===== config.mk =====
export PLATFORM = asap7
export DESIGN_NAME = ft2232h_rx_frame_decoder_flat
export DESIGN_NICKNAME = d
export VERILOG_FILES = /design/src/rtl/ft2232h_rx_frame_decoder_if.sv /design/src/rtl/ft2232h_rx_frame_decoder.sv /design/src/flat_wrapper.sv
export SDC_FILE = /design/constraint.sdc
export NUM_CORES = 1
export LEC_CHECK = 0
export ABC_AREA = 1
export BUFFER_PORTS_ARGS = -buffer_cell BUFx2_ASAP7_75t_R
export CAP_MARGIN = 30
export CORE_MARGIN = 1.2
export CORE_UTILIZATION = 50
export CORNER = TC
export CTS_BUF_LIST = BUFx4_ASAP7_75t_R BUFx8_ASAP7_75t_R
export DETAILED_ROUTE_END_ITERATION = 16
export PLACE_DENSITY = 0.72
export SYNTH_ARGS = -nofsm -noshare
export SYNTH_HDL_FRONTEND = slang
export SYNTH_SLANG_ARGS = --single-unit
export TNS_END_PERCENT = 20

===== constraint.sdc =====
# times in ps, capacitances in fF
create_clock -name clk_i -period 330 [get_ports clk_i]
set_input_delay 33 -clock clk_i [delete_from_list [all_inputs] [get_ports clk_i]]
set_output_delay 33 -clock clk_i [all_outputs]
set_load 3 [all_outputs]

===== src/rtl/ft2232h_rx_frame_decoder_if.sv =====
// FT2232H synchronous 245 FIFO receive pins, seen from the FPGA.
// master = the FT2232H (or its model), slave = the frame decoder.
interface ft2232h_rx_frame_decoder_if;
    logic       rxf_i;   // RXF#, low = data available
    logic [7:0] data_i;  // FT data bus
    logic       oe_o;    // OE#, active low
    logic       rd_o;    // RD#, active low

    modport master (output rxf_i, output data_i, input oe_o, input rd_o);
    modport slave  (input rxf_i, input data_i, output oe_o, output rd_o);
endinterface


===== src/rtl/ft2232h_rx_frame_decoder.sv =====
// FT2232H sync-FIFO reader plus frame parser:
//   PREAMBLE, channel address, DATA_BYTES payload, optional XOR checksum.
// Accepted payloads land in one of NUM_CHANNELS registers one cycle after
// the final frame byte, with a one-cycle update strobe.
module ft2232h_rx_frame_decoder #(
    parameter int         DATA_BYTES   = 1,
    parameter int         NUM_CHANNELS = 4,
    parameter logic [7:0] PREAMBLE     = 8'hAA,
    parameter bit         CHK_EN       = 1'b1,
    parameter int         TIMEOUT_CYC  = 1024,
    parameter int         ERR_CNT_W    = 8,
    localparam int        CH_W = (NUM_CHANNELS > 1) ? $clog2(NUM_CHANNELS) : 1
) (
    input  logic                                  clk_i,
    input  logic                                  rst_i,
    ft2232h_rx_frame_decoder_if.slave             ft,
    output logic [NUM_CHANNELS*DATA_BYTES*8-1:0]  ch_data_o,
    output logic                                  upd_o,
    output logic [CH_W-1:0]                       upd_ch_o,
    output logic [ERR_CNT_W-1:0]                  err_cnt_o,
    output logic                                  busy_o
);
    localparam int W     = 8 * DATA_BYTES;
    localparam int CNT_W = $clog2(DATA_BYTES) + 1;
    localparam int TO_W  = $clog2(TIMEOUT_CYC) + 1;
    localparam int CHD_W = NUM_CHANNELS * W;

    typedef enum logic [1:0] {BIDLE, BOE, BREAD} bus_e;
    typedef enum logic [1:0] {P_SYNC, P_ADDR, P_DATA, P_CHK} prs_e;

    bus_e               bstate_q, bstate_d;
    logic               oe_q, oe_d, rd_q, rd_d;
    prs_e               pstate_q, pstate_d;
    logic [CH_W-1:0]    addr_q, addr_d;
    logic [7:0]         chk_q, chk_d;
    logic [CNT_W-1:0]   cnt_q, cnt_d;
    logic [W-1:0]       stage_q, stage_d;
    logic               commit_q, commit_d;
    logic [TO_W-1:0]    idle_q, idle_d;
    logic [CHD_W-1:0]   ch_q, ch_d;
    logic               upd_q, upd_d;
    logic [CH_W-1:0]    upd_ch_q, upd_ch_d;
    logic [ERR_CNT_W-1:0] err_q, err_d;
    logic               busy_q, busy_d;
    logic               err_ev;
    logic               acc;

    // A byte is taken only in BREAD with both strobes low and RXF# low.
    assign acc = (bstate_q == BREAD) && !oe_q && !rd_q && !ft.rxf_i;

    // Bus FSM: OE# leads RD# by one turnaround cycle; any RXF# high drops both.
    always_comb begin
        bstate_d = bstate_q;
        oe_d     = oe_q;
        rd_d     = rd_q;
        case (bstate_q)
            BIDLE: if (!ft.rxf_i) begin bstate_d = BOE; oe_d = 1'b0; end
            BOE: begin
                if (!ft.rxf_i) begin bstate_d = BREAD; rd_d = 1'b0; end
                else begin bstate_d = BIDLE; oe_d = 1'b1; end
            end
            BREAD: if (ft.rxf_i) begin bstate_d = BIDLE; oe_d = 1'b1; rd_d = 1'b1; end
            default: begin bstate_d = BIDLE; oe_d = 1'b1; rd_d = 1'b1; end
        endcase
    end

    // Parser FSM: steps on accepted bytes; idle timeout abandons an open frame.
    always_comb begin
        pstate_d = pstate_q;
        addr_d   = addr_q;
        chk_d    = chk_q;
        cnt_d    = cnt_q;
        stage_d  = stage_q;
        commit_d = 1'b0;
        err_ev   = 1'b0;
        idle_d   = idle_q;
        if (acc) begin
            idle_d = '0;
            case (pstate_q)
                P_SYNC: if (ft.data_i == PREAMBLE) pstate_d = P_ADDR;
                P_ADDR: begin
                    if ({1'b0, ft.data_i} < 9'(NUM_CHANNELS)) begin
                        addr_d   = ft.data_i[CH_W-1:0];
                        chk_d    = ft.data_i;
                        cnt_d    = '0;
                        pstate_d = P_DATA;
                    end else begin
                        err_ev   = 1'b1;
                        pstate_d = P_SYNC;
                    end
                end
                P_DATA: begin
                    // first payload byte ends up in the MSBs
                    stage_d = (stage_q << 8) | W'(ft.data_i);
                    chk_d   = chk_q ^ ft.data_i;
                    if (cnt_q == CNT_W'(DATA_BYTES - 1)) begin
                        if (CHK_EN) pstate_d = P_CHK;
                        else begin commit_d = 1'b1; pstate_d = P_SYNC; end
                    end else begin
                        cnt_d = cnt_q + CNT_W'(1);
                    end
                end
                P_CHK: begin
                    if (ft.data_i == chk_q) commit_d = 1'b1;
                    else err_ev = 1'b1;
                    pstate_d = P_SYNC;
                end
                default: pstate_d = P_SYNC;
            endcase
        end else if (pstate_q != P_SYNC) begin
            if (idle_q == TO_W'(TIMEOUT_CYC - 1)) begin
                idle_d   = '0;
                err_ev   = 1'b1;
                pstate_d = P_SYNC;
            end else begin
                idle_d = idle_q + TO_W'(1);
            end
        end else begin
            idle_d = '0;
        end
    end

    // Outputs: commit one cycle after the last byte; errors saturate, +1 max per cycle.
    always_comb begin
        ch_d     = ch_q;
        upd_d    = commit_q;
        upd_ch_d = upd_ch_q;
        err_d    = err_q;
        busy_d   = (pstate_d != P_SYNC);
        if (commit_q) begin
            upd_ch_d = addr_q;
            for (int k = 0; k < NUM_CHANNELS; k++)
                if (addr_q == CH_W'(k)) ch_d[k*W +: W] = stage_q;
        end
        if (err_ev && (err_q != '1)) err_d = err_q + ERR_CNT_W'(1);
    end

    // State and output registers with synchronous active-low reset.
    always_ff @(posedge clk_i) begin
        if (!rst_i) begin
            bstate_q <= BIDLE;
            oe_q     <= 1'b1;
            rd_q     <= 1'b1;
            pstate_q <= P_SYNC;
            addr_q   <= '0;
            chk_q    <= '0;
            cnt_q    <= '0;
            stage_q  <= '0;
            commit_q <= 1'b0;
            idle_q   <= '0;
            ch_q     <= '0;
            upd_q    <= 1'b0;
            upd_ch_q <= '0;
            err_q    <= '0;
            busy_q   <= 1'b0;
        end else begin
            bstate_q <= bstate_d;
            oe_q     <= oe_d;
            rd_q     <= rd_d;
            pstate_q <= pstate_d;
            addr_q   <= addr_d;
            chk_q    <= chk_d;
            cnt_q    <= cnt_d;
            stage_q  <= stage_d;
            commit_q <= commit_d;
            idle_q   <= idle_d;
            ch_q     <= ch_d;
            upd_q    <= upd_d;
            upd_ch_q <= upd_ch_d;
            err_q    <= err_d;
            busy_q   <= busy_d;
        end
    end

    assign ft.oe_o   = oe_q;
    assign ft.rd_o   = rd_q;
    assign ch_data_o = ch_q;
    assign upd_o     = upd_q;
    assign upd_ch_o  = upd_ch_q;
    assign err_cnt_o = err_q;
    assign busy_o    = busy_q;
endmodule


===== src/flat_wrapper.sv =====
// flat-port wrapper written by rule: the top's interface ports become plain ports
module ft2232h_rx_frame_decoder_flat 
#(
    parameter int         DATA_BYTES   = 1,
    parameter int         NUM_CHANNELS = 4,
    parameter logic [7:0] PREAMBLE     = 8'hAA,
    parameter bit         CHK_EN       = 1'b1,
    parameter int         TIMEOUT_CYC  = 1024,
    parameter int         ERR_CNT_W    = 8,
    localparam int        CH_W = (NUM_CHANNELS > 1) ? $clog2(NUM_CHANNELS) : 1
)
  (clk_i, rst_i, ch_data_o, upd_o, upd_ch_o, err_cnt_o, busy_o, ft_rxf_i, ft_data_i, ft_oe_o, ft_rd_o);
  ft2232h_rx_frame_decoder_if ft_i ();
  input  logic clk_i;
  input  logic rst_i;
  output logic [NUM_CHANNELS*DATA_BYTES*8-1:0] ch_data_o;
  output logic upd_o;
  output logic [CH_W-1:0] upd_ch_o;
  output logic [ERR_CNT_W-1:0] err_cnt_o;
  output logic busy_o;
  input wire logic [$bits(ft_i.rxf_i)-1:0] ft_rxf_i;
  input wire logic [$bits(ft_i.data_i)-1:0] ft_data_i;
  output wire logic [$bits(ft_i.oe_o)-1:0] ft_oe_o;
  output wire logic [$bits(ft_i.rd_o)-1:0] ft_rd_o;
  assign ft_i.rxf_i = ft_rxf_i;
  assign ft_i.data_i = ft_data_i;
  assign ft_oe_o = ft_i.oe_o;
  assign ft_rd_o = ft_i.rd_o;
  ft2232h_rx_frame_decoder #(.DATA_BYTES(DATA_BYTES), .NUM_CHANNELS(NUM_CHANNELS), .PREAMBLE(PREAMBLE), .CHK_EN(CHK_EN), .TIMEOUT_CYC(TIMEOUT_CYC), .ERR_CNT_W(ERR_CNT_W)) u_core (.clk_i(clk_i), .rst_i(rst_i), .ft(ft_i), .ch_data_o(ch_data_o), .upd_o(upd_o), .upd_ch_o(upd_ch_o), .err_cnt_o(err_cnt_o), .busy_o(busy_o));
endmodule

===== asap7_excerpts/config.mk =====
# Some lines of asap7/config.mk
# A value set with ?= is a default, which the design's own settings replace.
export DONT_USE_CELLS          = *x1p*_ASAP7* *xp*_ASAP7*
export DONT_USE_CELLS          += SDF* ICG*
export IO_PLACER_H             ?= M4
export IO_PLACER_V             ?= M5
export MIN_ROUTING_LAYER       ?= M2
export MIN_CLK_ROUTING_LAYER   ?= M4
export MAX_ROUTING_LAYER       ?= M7

===== asap7_excerpts/tech.lef =====
# Some lines of asap7/lef/asap7_tech_1x_201209.lef
LAYER M2
  TYPE ROUTING ;
  DIRECTION HORIZONTAL ;
  WIDTH 0.018 ;
  PITCH 0.045 0.036 ;
END M2
LAYER M3
  TYPE ROUTING ;
  DIRECTION VERTICAL ;
  PITCH 0.036 ;
  WIDTH 0.018 ;
END M3
LAYER M4
  TYPE ROUTING ;
  DIRECTION HORIZONTAL ;
  PITCH 0.048 ;
  WIDTH 0.024 ;
END M4
LAYER M5
  TYPE ROUTING ;
  DIRECTION VERTICAL ;
  PITCH 0.048 ;
  WIDTH 0.024 ;
END M5
LAYER M6
  TYPE ROUTING ;
  DIRECTION HORIZONTAL ;
  PITCH 0.064 ;
  WIDTH 0.032 ;
END M6
LAYER M7
  TYPE ROUTING ;
  DIRECTION VERTICAL ;
  PITCH 0.064 ;
  WIDTH 0.032 ;
  TYPE ROUTING ;
  DIRECTION VERTICAL ;
END M7
# Some lines of asap7/lef/asap7sc7p5t_28_R_1x_220121a.lef
SITE asap7sc7p5t
  CLASS CORE ;
  SIZE 0.054 BY 0.270 ;
END asap7sc7p5t

===== asap7_excerpts/setRC.tcl =====
# Some lines of asap7/setRC.tcl
# Resistance in kohm and capacitance in fF, per um of wire. Final timing uses extracted values instead.
set_layer_rc -layer M2 -resistance 4.62311E-02 -capacitance 1.84542E-01
set_layer_rc -layer M3 -resistance 3.63251E-02 -capacitance 1.53955E-01
set_layer_rc -layer M4 -resistance 2.03083E-02 -capacitance 1.89434E-01
set_layer_rc -layer M5 -resistance 1.93005E-02 -capacitance 1.71593E-01
set_layer_rc -layer M6 -resistance 1.18619E-02 -capacitance 1.76146E-01
set_layer_rc -layer M7 -resistance 1.25311E-02 -capacitance 1.47030E-01
set_wire_rc -signal -resistance 3.23151E-02 -capacitance 1.73323E-01
set_wire_rc -clock -resistance 5.13971E-02 -capacitance 1.44549E-01

===== asap7_excerpts/cells.lib =====
/* An excerpt, not the whole library; the values are those that the flow read. It holds, for a
   selection of cell families, the type with the most total area after synthesis of run 1. It also
   covers part of the worst setup path after synthesis of run 1. Some of that path's arcs have their
   delay table, with only the index points near the path's slews and loads. Units and nominal
   conditions, the same in each file, are given once. Everything else is left out. */
/* asap7/lib/NLDM/asap7sc7p5t_INVBUF_RVT_TT_nldm_220122.lib.gz */
library (asap7sc7p5t_INVBUF_RVT_TT_nldm_211120) {
  delay_model : table_lookup;
  capacitive_load_unit (1,ff);
  leakage_power_unit : "1pW";
  time_unit : "1ps";
  voltage_unit : "1V";
  input_threshold_pct_fall : 50;
  input_threshold_pct_rise : 50;
  nom_temperature : 25;
  nom_voltage : 0.7;
  output_threshold_pct_fall : 50;
  output_threshold_pct_rise : 50;
  slew_lower_threshold_pct_fall : 10;
  slew_lower_threshold_pct_rise : 10;
  slew_upper_threshold_pct_fall : 90;
  slew_upper_threshold_pct_rise : 90;
  operating_conditions (PVT_0P7V_25C) {
    process : 1;
    temperature : 25;
    voltage : 0.7;
  }
  lu_table_template (delay_template_7x7_x1) {
    variable_1 : input_net_transition;
    variable_2 : total_output_net_capacitance;
  }
  cell (INVx1_ASAP7_75t_R) {
    area : 0.04374;
    leakage_power () {
      value : 51.1588;
    }
    pin (Y) {
      direction : output;
      function : "!A";
    }
    pin (A) {
      direction : input;
      capacitance : 0.619928;
    }
  }
  cell (INVx3_ASAP7_75t_R) {
    area : 0.0729;
    pin (Y) {
      direction : output;
      function : "!A";
      timing () {
        related_pin : "A";
        timing_sense : negative_unate;
        timing_type : combinational;
        cell_rise (delay_template_7x7_x1) {
          index_1 ("20, 40");
          index_2 ("1.44, 2.88, 5.76");
          values ( \
            "9.74644, 12.6132, 17.0909", \
            "12.9711, 17.0825, 23.2044" \
          );
        }
      }
    }
    pin (A) {
      direction : input;
      capacitance : 1.76686;
    }
  }
}
/* asap7/lib/NLDM/asap7sc7p5t_OA_RVT_TT_nldm_211120.lib.gz */
library (asap7sc7p5t_OA_RVT_TT_nldm_211120) {
  lu_table_template (delay_template_7x7_x1) {
    variable_1 : input_net_transition;
    variable_2 : total_output_net_capacitance;
  }
  cell (OA211x2_ASAP7_75t_R) {
    area : 0.11664;
    leakage_power () {
      value : 158.446;
    }
    pin (Y) {
      direction : output;
      function : "(A1 * B * C) + (A2 * B * C)";
    }
    pin (A1) {
      direction : input;
      capacitance : 0.488092;
    }
    pin (A2) {
      direction : input;
      capacitance : 0.516908;
    }
    pin (B) {
      direction : input;
      capacitance : 0.393812;
    }
    pin (C) {
      direction : input;
      capacitance : 0.404454;
    }
  }
  cell (OAI21x1_ASAP7_75t_R) {
    area : 0.11664;
    pin (Y) {
      direction : output;
      function : "(!A1 * !A2) + (!B)";
      timing () {
        related_pin : "A1";
        timing_sense : negative_unate;
        timing_type : combinational;
        cell_rise (delay_template_7x7_x1) {
          index_1 ("20, 40");
          index_2 ("2.88, 5.76, 11.52");
          values ( \
            "23.7343, 34.8714, 57.1136", \
            "30.292, 41.7025, 63.7443" \
          );
        }
      }
    }
    pin (A1) {
      direction : input;
      capacitance : 1.1124;
    }
    pin (A2) {
      direction : input;
      capacitance : 0.952497;
    }
    pin (B) {
      direction : input;
      capacitance : 1.25069;
    }
  }
}
/* asap7/lib/NLDM/asap7sc7p5t_SEQ_RVT_TT_nldm_220123.lib */
library (asap7sc7p5t_SEQ_RVT_TT_nldm_220123) {
  lu_table_template (delay_template_7x7) {
    variable_1 : input_net_transition;
    variable_2 : total_output_net_capacitance;
  }
  cell (DFFHQNx1_ASAP7_75t_R) {
    area : 0.2916;
    leakage_power () {
      value : 229.737;
    }
    pin (QN) {
      direction : output;
      function : "IQN";
      timing () {
        related_pin : "CLK";
        timing_sense : non_unate;
        timing_type : rising_edge;
        cell_rise (delay_template_7x7) {
          index_1 ("5, 10, 20");
          index_2 ("1.44, 2.88, 5.76, 11.52");
          values ( \
            "51.7585, 59.6949, 73.0025, 96.6372", \
            "53.4897, 61.4278, 74.7336, 98.3684", \
            "56.7494, 64.6866, 77.9935, 101.628" \
          );
        }
      }
    }
    pin (CLK) {
      direction : input;
      capacitance : 0.474736;
    }
    pin (D) {
      direction : input;
      capacitance : 0.558822;
    }
    ff (IQN,IQNN) {
      clocked_on : "CLK";
      next_state : "!D";
    }
  }
}
/* asap7/lib/NLDM/asap7sc7p5t_SIMPLE_RVT_TT_nldm_211120.lib.gz */
library (asap7sc7p5t_SIMPLE_RVT_TT_nldm_211120) {
  lu_table_template (delay_template_7x7_x1) {
    variable_1 : input_net_transition;
    variable_2 : total_output_net_capacitance;
  }
  cell (NAND2x1_ASAP7_75t_R) {
    area : 0.08748;
    leakage_power () {
      value : 91.2355;
    }
    pin (Y) {
      direction : output;
      function : "(!A) + (!B)";
    }
    pin (A) {
      direction : input;
      capacitance : 0.990183;
    }
    pin (B) {
      direction : input;
      capacitance : 0.990331;
    }
  }
  cell (NAND2x2_ASAP7_75t_R) {
    area : 0.1458;
    pin (Y) {
      direction : output;
      function : "(!A) + (!B)";
      timing () {
        related_pin : "B";
        timing_sense : negative_unate;
        timing_type : combinational;
        cell_rise (delay_template_7x7_x1) {
          index_1 ("5, 10, 20, 40");
          index_2 ("2.88, 5.76, 11.52");
          values ( \
            "11.6375, 17.5814, 29.141", \
            "13.3457, 19.2224, 30.8196", \
            "16.9193, 22.8014, 34.3481", \
            "22.6464, 30.0821, 42.0118" \
          );
        }
      }
    }
    pin (A) {
      direction : input;
      capacitance : 1.92205;
    }
    pin (B) {
      direction : input;
      capacitance : 2.03952;
    }
  }
  cell (NOR3x2_ASAP7_75t_R) {
    area : 0.2916;
    pin (Y) {
      direction : output;
      function : "(!A * !B * !C)";
      timing () {
        related_pin : "A";
        timing_sense : negative_unate;
        timing_type : combinational;
        cell_fall (delay_template_7x7_x1) {
          index_1 ("10, 20, 40, 80");
          index_2 ("2.88, 5.76");
          values ( \
            "13.0369, 18.1001", \
            "16.4312, 21.3697", \
            "21.3755, 27.9257", \
            "28.3242, 36.9405" \
          );
        }
      }
    }
    pin (A) {
      direction : input;
      capacitance : 2.66285;
    }
    pin (B) {
      direction : input;
      capacitance : 2.60414;
    }
    pin (C) {
      direction : input;
      capacitance : 2.40228;
    }
  }
}

Word level (Yosys, flattened, before mapping)
Index checks and enable logic that the tools add are counted.

Memory bits (writable): 0. Bits in latches: 0. Bits in read-only memories: 0. Memories: 0. Word-level logic and storage cells: 96. Bits in registers: 81.

$mul: 0. Divide/modulo/power cells: 0. Reduce and logical (&&, ||, !) cells: 26. Bitwise gates (word level): 4. Add/subtract/negate cells: 3. Eq/ne operators: 17. $lt $le $gt $ge: 1. Shifts and indexed selects: 0. Muxes and demuxes: 27.

Operator list (count): 2-bit two-way mux (9); 8-bit case mux with 2 select lines (1); 2-bit AND reduction (7); 3-bit AND reduction (4); 11-bit by 1-bit adder with 11-bit output (second input constant) (1); 11-bit by 10-bit equality test with 1-bit output (second input constant) (1); 2-bit equality test (second input constant) (5); 1-bit two-way mux (10); 8-bit by 1-bit adder with 8-bit output (second input constant) (1); 8-bit equality test (1); 8-bit equality test (second input constant) (1); 8-bit by 3-bit < comparator with 1-bit output (second input constant) (1); 8-bit two-way mux (1); 8-bit inequality test (second input constant) (1); 2-bit case mux with 4 select lines (1); 8-bit XOR (1); 2-bit by 1-bit equality test with 1-bit output (second input constant) (3); 2-bit zero test (3); 2-bit inequality test (second input constant) (3); 1-bit case mux with 2 select lines (3); 2-bit case mux with 3 select lines (1); 2-bit nonzero test (3); 1-bit logical AND (4); 2-bit by 1-bit inequality test with 1-bit output (second input constant) (2); other kinds (6) (10).

Depth between registers and ports, before layout
Gate-level depths: netlist of run 1.

Depth after elaboration: 6. Gate-level depth with buffers: 9. Depth with buffers taken out: 9.

Worst setup path after synthesis of run 1
OpenSTA, ideal clock, no wires.

Kind: register -> register. From: reg u_core.idle_q[0]. To: reg u_core.err_q[0] (netlist: u_core.err_cnt_o[0]). Setup slack: 50.3 ps. Data required time: 309.5 ps. Cell stages (with the launch flop): 10. Clock period less this slack: 279.7 ps. Library setup time: 20.5 ps. Arrival time: 259.2 ps. Buffers on the path: 0. Cell sequence: DFFHQNx1 NOR2x2 AND2x4 NAND2x2 NOR3x2 INVx3 NOR2x1 OAI21x1 NOR2x1 NOR2x1.

Word-level cells in the longest chain between the ends: 5.

RTL lines: start, declared (line ft2232h_rx_frame_decoder.sv:39) `logic [TO_W-1:0] idle_q, idle_d;`; start signal, assigned (line ft2232h_rx_frame_decoder.sv:166) `idle_q <= idle_d;`; 11-bit by 10-bit equality test with 1-bit output (line ft2232h_rx_frame_decoder.sv:111) `if (idle_q == TO_W'(TIMEOUT_CYC - 1)) begin`; 1-bit two-way mux (line ft2232h_rx_frame_decoder.sv:111); 1-bit two-way mux (line ft2232h_rx_frame_decoder.sv:110) `end else if (pstate_q != P_SYNC) begin`; 1-bit two-way mux (line ft2232h_rx_frame_decoder.sv:77) `if (acc) begin`; 1-bit logical AND (line ft2232h_rx_frame_decoder.sv:135) `if (err_ev && (err_q != '1)) err_d = err_q + ERR_CNT_W'(1);`; end signal, assigned (line ft2232h_rx_frame_decoder.sv:170) `err_q <= err_d;`; end, declared (line ft2232h_rx_frame_decoder.sv:43) `logic [ERR_CNT_W-1:0] err_q, err_d;`.

Every way passes these cells. A chain may end at the register's enable or synchronous reset.

Worst setup path after layout of run 1
Same ends and word-level chain as after synthesis.

The excerpt's cells in the synthesized netlist of run 1
Cells by type: DFFHQNx1 (count 80, total area 23.328 µm²); NAND2x1 (count 61, total area 5.336 µm²); OA211x2 (count 44, total area 5.132 µm²); INVx1 (count 80, total area 3.499 µm²); OAI21x1 (count 21, total area 2.449 µm²); NAND2x2 (count 3, total area 0.437 µm²); NOR3x2 (count 1, total area 0.292 µm²); INVx3 (count 1, total area 0.073 µm²); types not in the excerpt (25) (count 164, total area 17.175 µm²); all cells (count 455, total area 57.722 µm²).

Cell delays on the worst setup path before layout of run 1
OpenSTA, ideal clock, no wires.

Kind: register -> register. Clock arrival at the launching flip-flop: 0.0 ps.

Arc by arc: DFFHQNx1 (arc CLK -> QN, transitions rise -> rise, input slew 0.0 ps, load capacitance 2.97 fF, arc delay 58.4 ps); NOR2x2 (arc A -> Y, transitions rise -> fall, input slew 37.9 ps, load capacitance 3.55 fF, arc delay 22.7 ps); AND2x4 (arc B -> Y, transitions fall -> fall, input slew 23.7 ps, load capacitance 3.91 fF, arc delay 25.9 ps); NAND2x2 (arc B -> Y, transitions fall -> rise, input slew 11.6 ps, load capacitance 6.27 fF, arc delay 20.8 ps); NOR3x2 (arc A -> Y, transitions rise -> fall, input slew 36.0 ps, load capacitance 4.08 fF, arc delay 23.0 ps); INVx3 (arc A -> Y, transitions fall -> rise, input slew 28.2 ps, load capacitance 4.33 fF, arc delay 17.0 ps); NOR2x1 (arc B -> Y, transitions rise -> fall, input slew 19.8 ps, load capacitance 2.19 fF, arc delay 17.4 ps); OAI21x1 (arc A1 -> Y, transitions fall -> rise, input slew 23.1 ps, load capacitance 6.91 fF, arc delay 40.4 ps); NOR2x1 (arc B -> Y, transitions rise -> fall, input slew 66.7 ps, load capacitance 1.00 fF, arc delay 20.6 ps); NOR2x1 (arc A -> Y, transitions fall -> rise, input slew 21.8 ps, load capacitance 0.56 fF, arc delay 13.0 ps).

Arrival time: 259.2 ps. Data required time: 309.5 ps. Setup slack: 50.3 ps.

==> reports/qor.csv, run 1 <==
stage;metric;value;unit
run;max_cap viols;0;
cells_and_area;ANT cells;0;
drt;DRC;0;
sta;worst-margin pin slew;189;ps
cells_and_area;Multi-input gate area;28.8;sq um
sta;RSZ-0062 raised after global routing;no;
clocking;clock root cell;BUFx4;
drt;M2 wire length;388;um
drt;Iter 0 DRT Violations;88;
clocking;clock slew at reported path FFs;28;ps
setup_path;crit path max-delay cell type;DFFHQNx1;
setup_path;Worst path max stage delay;68;ps
synthesis;Synth Cell Area;57.7;sq um
sta;part of the cycle the worst path needs;0.912;
cells_and_area;FILL cells;633;
clocking;Hold Buf Count CTS;1;
drt;vias per cell;6.28;
setup_path;Worst setup SP type;flip-flop;
synthesis;ys flop type;DFFHQNx1;
setup_path;CP Class;flip-flop to flip-flop;
drt;Wirelength per Cell;1.53;um
run_status;outcome;finished, final reports clean;
sta;final setup TNS;0;ps
power;Pleak;61.0;nW
cells_and_area;post-route cell area;64.8;sq um
drt;via count;3710;
place;GP Congestion;0.515;
setup_path;crit end category;flip-flop;
sta;Setup-failing EPs final;0;
floorplanning;row cnt;39;
sta;Fmax;3320;MHz
cells_and_area;share of layout cells above drive strength 1;0.341;
floorplanning;# IOs;57;
clocking;Worst-Skew Late Latency;66;ps
global_route;largest net degree at the start of global routing;61;
clocking;cts bufs inserted;9;
global_route;first-pass GRT wire length;1540;um
synthesis;Syn Area/Cell;0.127;sq um
drt;antenna viol nets, final;0;
sta;Fin Hold WS;5.00;ps
place;IO Port Bufs;56;
clocking;postcts setup bufs;0;
cells_and_area;P&R area growth vs syn;12.2;%
clocking;quantity of gates resized following cts;0;
sta;Final Hold Viols;0;
synthesis;sequential element share of the synthesized area;0.404;
drt;Routed M3 length;423;um
clocking;clock sinks;80;
synthesis;synth unique cells;33;
setup_path;CP max FO;7;
setup_path;worst path bufs/invs;1;
setup_path;Critical Path RT;382;ps
cells_and_area;Nets;519;
place;Post-DP Area;62.7;sq um
floorplanning;core outline area;113;sq um
power;power density cells;7490;mW/mm^2
global_route;number of global-route vias before repair;3400;
sta;fin crit period;301;ps
floorplanning;Die Area;173;sq um
synthesis;Yosys warning count;1;
global_route;grt total ovfl;0;
synthesis;asr flop ratio synth;0;
synthesis;flops & latches, synth;80;
power;Max VDD drop;0.00307;V
synthesis;Syn Inst Count;455;
floorplanning;initial core utilization;0.513;
setup_path;Top delay family on crit path;simple AND/OR/NAND/NOR gates;
min_path;worst min-delay path category;primary input to flip-flop;
drt;final WL;907;um
sta;Final Max Tran Viols;0;
setup_path;Worst EP arrival;353;ps
clocking;CTS max path bufs;2;
setup_path;critical-path cell list;NOR2x2 > AND2x4 > NAND2x2 > NOR3x2 > INVx3 > NOR2x1 > OAI21x1 > NOR2x1 > NOR2x1;
global_route;gr usage total;0.0659;
sta;Final Skew;4.58;ps
sta;slew margin rel.;0.408;
floorplanning;Die X-Extent;13.1;um
drt;DRT Pass-1 Iters;6;
drt;M4 WL;67;um
cells_and_area;sequential cell area;23.3;sq um
synthesis;Net Count, Synth;466;
setup_path;Top cell by count, worst path;NOR2x1;
place;hpwl dp;686;um
floorplanning;Die H;13.1;um
clocking;CTS H-tree depth;3;
clocking;CTS tree;built;
-- layer usage --
layer | up-vias | track usage | part of all wire
M7 | - | 0 | 0
M5 | 0 | 0.0206 | 0.030
M3 | 165 | 0.122 | 0.47
M6 | 0 | 0 | 0
M1 | 1555 | - | -
M4 | 42 | 0.0245 | 0.074
M2 | 1948 | 0.155 | 0.43
-- cells in the mapped netlist (2+ instances only) --
master     n  share of area
OA21x2    10          0.018
INVx1     80          0.061
NOR2x1    39          0.059
AND4x1     4         0.0071
INVx2      4         0.0040
AND2x2     8          0.012
DFFHQNx1  80           0.40
NAND2x2    3         0.0076
AND3x1     9          0.014
AO21x1    14          0.021
AOI21x1   17          0.034
OA211x2   44          0.089
XOR2x2    14          0.039
NAND3x1    2         0.0056
NAND2x1   61          0.092
OR3x1      7          0.011
OAI21x1   21          0.042
BUFx6f     2         0.0051
BUFx2     14          0.018
XNOR2x2    9          0.025
-- worst reg2reg max path: cells and delay by family (launching register included) --
family	cells	stage delay [ps]
AOI/OAI and AO/OA	1	45
buffers and inverters	1	18
DFF	1	68
and+or+nand+nor	7	156
-- sequential cells by signal, summed over array words and instances (netlist names) --
register / cells
u_core.stage_q: 8
u_core.pstate_q: 2
u_core.err_cnt_o: 8
u_core.ft.oe_o: 1
u_core.upd_ch_o: 2
u_core.ch_data_o: 32
u_core.ft.rd_o: 1
u_core.bstate_q: 2
u_core.chk_q: 8
u_core.upd_o: 1
u_core.busy_o: 1
u_core.idle_q: 11
u_core.commit_q: 1
u_core.addr_q: 2
-- layout make-up --
type                       count  share of cell area
sequential                    80               0.360
clock buffer                   9              0.0142
tap                           78              0.0351
timing repair buffer          61              0.0705
multi-input combinational    271               0.445
clock inverter                 7              0.0164
inverter                      85              0.0588
-- stage by stage --
step                      total power [W]  cells  setup WS (ps)   util
after floorplan                  0.000320    455           50.3      -
after global placement           0.000325    574           36.0  0.557
after detailed placement         0.000325    574           31.3  0.557
after CTS                        0.000488    591           30.6  0.575
after global routing             0.000498    591           18.0  0.575
final                            0.000485    591           29.2  0.575
-- power by group --
part | total (W) | internal (W) | switching [W] | leakage, nW
registers | 0.000286 | 0.000286 | 0.000000678 | 17.5
logic | 0.0000263 | 0.0000115 | 0.0000147 | 41.7
clock network | 0.000173 | 0.0000608 | 0.000112 | 1.84
total | 0.000485 | 0.000358 | 0.000127 | 61.0
-- kinds of logic after synthesis --
kind of cell,count (synthesis),share of synthesized area
simple gates,141,0.228
compound gates,107,0.207
buf+inv,104,0.0967
flops,80,0.404
xor+xnor,23,0.0639
-- path summary, 6_finish.rpt --
check | from | end | slack, ps | cells after the start
worst max-delay path | u_core.idle_q[0] | u_core.err_cnt_o[0] | 29 | 9
worst min-delay path | ft_data_i[6] | u_core.stage_q[6] | 5 | 2
worst max register to register | u_core.idle_q[0] | u_core.err_cnt_o[0] | 29 | 9
worst min register to register | u_core.err_cnt_o[7] | u_core.err_cnt_o[7] | 53 | 1
-- layout by cell type (no fill, tap or decap), types with 2 or more instances in the layout --
| master | count |
|---|---|
| AND2x2 | 8 |
| AND3x1 | 9 |
| NAND2x1 | 61 |
| BUFx4 | 9 |
| OA211x2 | 44 |
| XNOR2x2 | 9 |
| OA21x2 | 10 |
| AO21x1 | 14 |
| BUFx2 | 57 |
| OAI21x1 | 21 |
| AOI21x1 | 17 |
| BUFx3 | 3 |
| INVx1 | 80 |
| XOR2x2 | 14 |
| NAND2x2 | 3 |
| NAND3x1 | 2 |
| INVx2 | 6 |
| NOR2x1 | 39 |
| AND4x1 | 4 |
| DFFHQNx1 | 80 |
| OR3x1 | 7 |
| CKINVDCx5p33 | 2 |
No activity file was read; power rests on OpenSTA's default activity.
==> inputs of run 2 (changes only) <==
CAP_MARGIN = 20   (was 30)
RECOVER_POWER = 50   (was not set)
==> reports/qor.csv, run 2 (synthesized netlist as in run 1, its figures left out) <==
stage;metric;value;unit
cells_and_area;share of layout cells above drive strength 1;0.333;
floorplanning;row cnt;39;
sta;part of the cycle the worst path needs;0.913;
clocking;CTS H-tree depth;3;
setup_path;Critical Path RT;382;ps
setup_path;r2r startpoint;u_core.idle_q[0];
sta;Fin Hold WS;5.02;ps
cells_and_area;FILL cells;636;
clocking;CTS max path bufs;2;
global_route;GR Util M3;0.122;
cells_and_area;commonest non-fill, non-tap cells in the layout;82 x INVx1, 80 x DFFHQNx1, 62 x NAND2x1;
sta;Setup-failing EPs final;0;
setup_path;CP startpoint;u_core.idle_q[0];
cells_and_area;max FFs per register;32;
floorplanning;Die X-Extent;13.1;um
power;Pleak;60.8;nW
setup_path;Worst setup SP type;flip-flop;
cells_and_area;Nets;519;
sta;slew margin rel.;0.435;
global_route;grt total ovfl;0;
cells_and_area;ANT cells;0;
setup_path;crit end category;flip-flop;
place;hpwl dp;686;um
floorplanning;Die Area;173;sq um
clocking;clock sinks;80;
global_route;M2 Usage GRT;0.155;
sta;Final Hold Viols;0;
sta;final setup TNS;0;ps
sta;Final Skew;4.64;ps
setup_path;Worst EP arrival;353;ps
sta;Fmax;3320;MHz
floorplanning;core outline area;113;sq um
drt;DRT Pass-1 Iters;6;
min_path;Worst Hold End;u_core.stage_q[6];
clocking;clock slew at reported path FFs;28;ps
cells_and_area;P&R area growth vs syn;12.0;%
sta;RSZ-0062 raised after global routing;no;
drt;DRC;0;
global_route;GR M4 Demand/Resource;0.0245;
setup_path;Reg-to-Reg End;u_core.err_cnt_o[0];
place;GP Congestion;0.515;
sta;fin crit period;301;ps
global_route;busiest grt layer;M2;
cells_and_area;most common cell after layout, fill and taps aside;INVx1;
place;IO Port Bufs;56;
power;Max VDD drop;0.00307;V
drt;final WL;906;um
clocking;clock root cell;BUFx4;
global_route;number of global-route vias before repair;3400;
clocking;CTS tree;built;
run;max_cap viols;0;
setup_path;reg2reg path depth;9;
run_status;outcome;finished, final reports clean;
global_route;first-pass GRT wire length;1540;um
setup_path;CP max FO;7;
clocking;Worst-Skew Late Latency;66;ps
drt;antenna viol nets, final;0;
min_path;worst min-delay path category;primary input to flip-flop;
global_route;gr usage total;0.0659;
power;overall power;0.000485;W
min_path;hold path depth;2;
sta;Final Max Tran Viols;0;
sta;worst-margin pin slew;181;ps
drt;Wirelength per Cell;1.53;um
clocking;cts bufs inserted;9;
setup_path;CP Class;flip-flop to flip-flop;
global_route;largest net degree at the start of global routing;61;
min_path;hold_sp;ft_data_i[6];
drt;Iter 0 DRT Violations;88;
floorplanning;Die H;13.1;um
drt;vias per cell;6.27;
power;power density cells;7500;mW/mm^2
setup_path;r2r setup slk;29;ps
floorplanning;initial core utilization;0.513;
floorplanning;# IOs;57;
drt;via count;3703;
[run 2: changes by cell type in the layout (fill, tap and decap cells not counted)]
cell | previous run | this run
AND3x2 | 1 | 0
INVx1 | 80 | 82
AND3x1 | 9 | 10
NAND2x1 | 61 | 62
NAND2x2 | 3 | 2
INVx2 | 6 | 4
[run 2: worst max-delay path by stage]
stage	end	slack, ps	cells past startpoint
6_report	u_core.err_cnt_o[0]	29	9
5_1_grt	u_core.chk_q[6]	14	9
4_1_cts	u_core.err_cnt_o[0]	31	9
3_5_place_dp	u_core.err_cnt_o[0]	31	9
3_3_place_gp	u_core.err_cnt_o[1]	36	9
2_1_floorplan	u_core.err_cnt_o[0]	50	9
[run 2: worst max-delay path: stages (launching register included)]
cell and delay (ps):
DFFHQNx1 68, NOR2x2 24, AND2x4 27, NAND2x2 22
NOR3x2 24, INVx3 18, NOR2x1 19, OAI21x1 46
NOR2x1 23, NOR2x1 14
[run 2: stage by stage]
step	worst slack [ps]	util	instances	area, sq um
after floorplan	50.3	-	455	57.7
after global placement	36.0	0.557	574	62.7
after detailed placement	31.3	0.557	574	62.7
after CTS	30.6	0.575	591	64.8
after global routing	13.6	0.574	591	64.7
final	28.8	0.574	591	64.7
[run 2: power breakdown]
part / leakage (nW) / internal [W] / switching [W] / total (W)
Clock: 1.84 / 0.0000608 / 0.000112 / 0.000172
Combinational: 41.5 / 0.0000115 / 0.0000147 / 0.0000262
Sequential: 17.5 / 0.000286 / 0.000000649 / 0.000286
Total: 60.8 / 0.000358 / 0.000127 / 0.000485
[run 2: repair_timing]
| action | in CTS | in global routing |
|---|---|---|
| setup buffers | 0 | 0 |
| hold buffers | 1 | 0 |
| resized for setup | 0 | 0 |
| hold endpoints to repair | 1 | 0 |
[run 2: layout make-up]
cell class / instances / area, sq um / area share
multi-input combinational: 271 / 28.7 / 0.444
sequential: 80 / 23.3 / 0.361
timing repair buffer: 61 / 4.56 / 0.0706
inverter: 85 / 3.78 / 0.0584
tap: 78 / 2.27 / 0.0352
clock inverter: 7 / 1.06 / 0.0165
clock buffer: 9 / 0.919 / 0.0142
[run 2: per-layer routing]
| layer | wire length [um] | up-vias |
|---|---|---|
| M7 | 0 | - |
| M6 | 0 | 0 |
| M5 | 28 | 0 |
| M4 | 71 | 44 |
| M3 | 420 | 174 |
| M2 | 386 | 1930 |
| M1 | - | 1555 |
==> inputs of run 3 (changes only) <==
BUFFER_PORTS_ARGS = not set   (was -buffer_cell BUFx2_ASAP7_75t_R)
DONT_BUFFER_PORTS = 1   (was not set)
PLACE_DENSITY = 0.68   (was 0.72)
==> reports/qor.csv, run 3 (synthesized netlist as in run 1, its figures left out) <==
stage;metric;value;unit
place;IO Port Bufs;0;
setup_path;Worst setup SP type;flip-flop;
floorplanning;Die X-Extent;13.1;um
floorplanning;core outline area;113;sq um
sta;Final Skew;4.20;ps
clocking;clock slew at reported path FFs;26;ps
cells_and_area;ANT cells;0;
sta;part of the cycle the worst path needs;0.921;
setup_path;crit end category;flip-flop;
global_route;largest net degree at the start of global routing;61;
clocking;CTS H-tree depth;3;
floorplanning;row cnt;39;
drt;Wirelength per Cell;1.74;um
floorplanning;Die H;13.1;um
clocking;cts bufs inserted;9;
global_route;gr usage total;0.0688;
drt;M2 wire length;414;um
min_path;hold path depth;3;
sta;setup ws final;26.2;ps
clocking;CTS max path bufs;2;
run_status;outcome;finished, final reports clean;
setup_path;reg2reg path depth;9;
cells_and_area;commonest non-fill, non-tap cells in the layout;82 x INVx1, 80 x DFFHQNx1, 62 x NAND2x1;
cells_and_area;Multi-input gate area;28.7;sq um
clocking;clock sinks;80;
cells_and_area;Nets;482;
min_path;worst min-delay path category;primary input to flip-flop;
sta;Fin Hold WS;3.08;ps
drt;Iter 0 DRT Violations;74;
sta;Final Max Tran Viols;0;
global_route;first-pass GRT wire length;1560;um
setup_path;CP max FO;17;
clocking;Worst-Skew Late Latency;65;ps
drt;final WL;966;um
power;power density cells;7840;mW/mm^2
floorplanning;# IOs;57;
setup_path;crit path max-delay cell type;DFFHQNx1;
place;hpwl dp;684;um
place;DP Worst Slack;29.8;ps
setup_path;Critical Path RT;381;ps
drt;M4 WL;82;um
clocking;CTS tree;built;
cells_and_area;share of layout cells above drive strength 1;0.282;
cells_and_area;P&R area growth vs syn;6.59;%
run;max_cap viols;0;
setup_path;Worst path max stage delay;55;ps
drt;DRC;0;
sta;final setup TNS;0;ps
drt;vias per cell;6.35;
sta;worst-margin pin slew;259;ps
power;Pleak;55.4;nW
drt;DRT Pass-1 Iters;4;
cells_and_area;FILL cells;591;
sta;Final Hold Viols;0;
clocking;Hold Buf Count CTS;14;
global_route;number of global-route vias before repair;3354;
sta;Setup-failing EPs final;0;
drt;via count;3518;
place;GP Congestion;0.534;
global_route;grt total ovfl;0;
cells_and_area;max FFs per register;32;
setup_path;CP Class;flip-flop to flip-flop;
sta;fin crit period;304;ps
floorplanning;Die Area;173;sq um
clocking;clock root cell;BUFx4;
clocking;quantity of gates resized following cts;0;
sta;slew margin rel.;0.189;
drt;antenna viol nets, final;0;
drt;Routed M3 length;431;um
sta;Fmax;3290;MHz
sta;RSZ-0062 raised after global routing;no;
cells_and_area;sequential cell area;23.3;sq um
clocking;postcts setup bufs;0;
floorplanning;initial core utilization;0.513;
setup_path;critical-path cell list;INVx1 > AND3x1 > NAND2x1 > INVx1 > NAND2x2 > OAI21x1 > BUFx6f > OAI21x1 > AOI21x1;
setup_path;Worst EP arrival;355;ps
power;Max VDD drop;0.00434;V
cells_and_area;most common cell after layout, fill and taps aside;INVx1;
-- run 3: cell count changes in the layout (fill, tap and decap cells not counted) --
cell / delta
BUFx2: -36
CKINVDCx5p33: -2
BUFx3: -1
BUFx4: +1
INVx2: -1
INVx3: +1
INVx5: +1
-- run 3: cell type report --
| type | count | area share |
|---|---|---|
| multi-input combinational | 271 | 0.467 |
| sequential | 80 | 0.379 |
| inverter | 85 | 0.0614 |
| tap | 78 | 0.0370 |
| timing repair buffer | 24 | 0.0301 |
| clock buffer | 10 | 0.0166 |
| clock inverter | 6 | 0.00877 |
-- run 3: path summary, 6_finish.rpt --
| check | start | endpoint | slack (ps) |
|---|---|---|---|
| max | u_core.bstate_q[1] | u_core.chk_q[6] | 26 |
| min | ft_data_i[7] | u_core.chk_q[7] | 3 |
| max reg2reg | u_core.bstate_q[1] | u_core.chk_q[6] | 26 |
| min reg2reg | u_core.err_cnt_o[7] | u_core.err_cnt_o[7] | 53 |
-- run 3: critical path: cells and delay by family, from the launching register on --
kind | cells | cell delay, ps
AOI/OAI and AO/OA | 3 | 54
and+or+nand+nor | 3 | 80
buffers and inverters | 3 | 94
DFF | 1 | 55
-- run 3: layer usage --
metal  track usage  part of all wire
M2           0.159              0.43
M3           0.126              0.45
M4          0.0286             0.085
M5          0.0239             0.038
M6               0                 0
M7               0                 0
-- run 3: through the flow --
stage	area (sq um)	total power, W	cells	utilization
finish	61.5	0.000482	554	0.546
global route	61.5	0.000495	554	0.546
CTS	61.2	0.000484	548	0.544
detailed placement	58.6	0.000316	518	0.521
global placement	58.6	0.000316	518	0.521
floorplan	57.7	0.000320	455	-
-- run 3: power breakdown --
group / leakage (nW) / internal [W] / switching (W)
clock network: 1.83 / 0.0000639 / 0.000107
logic: 36.1 / 0.0000124 / 0.0000131
registers: 17.5 / 0.000286 / 0.000000646
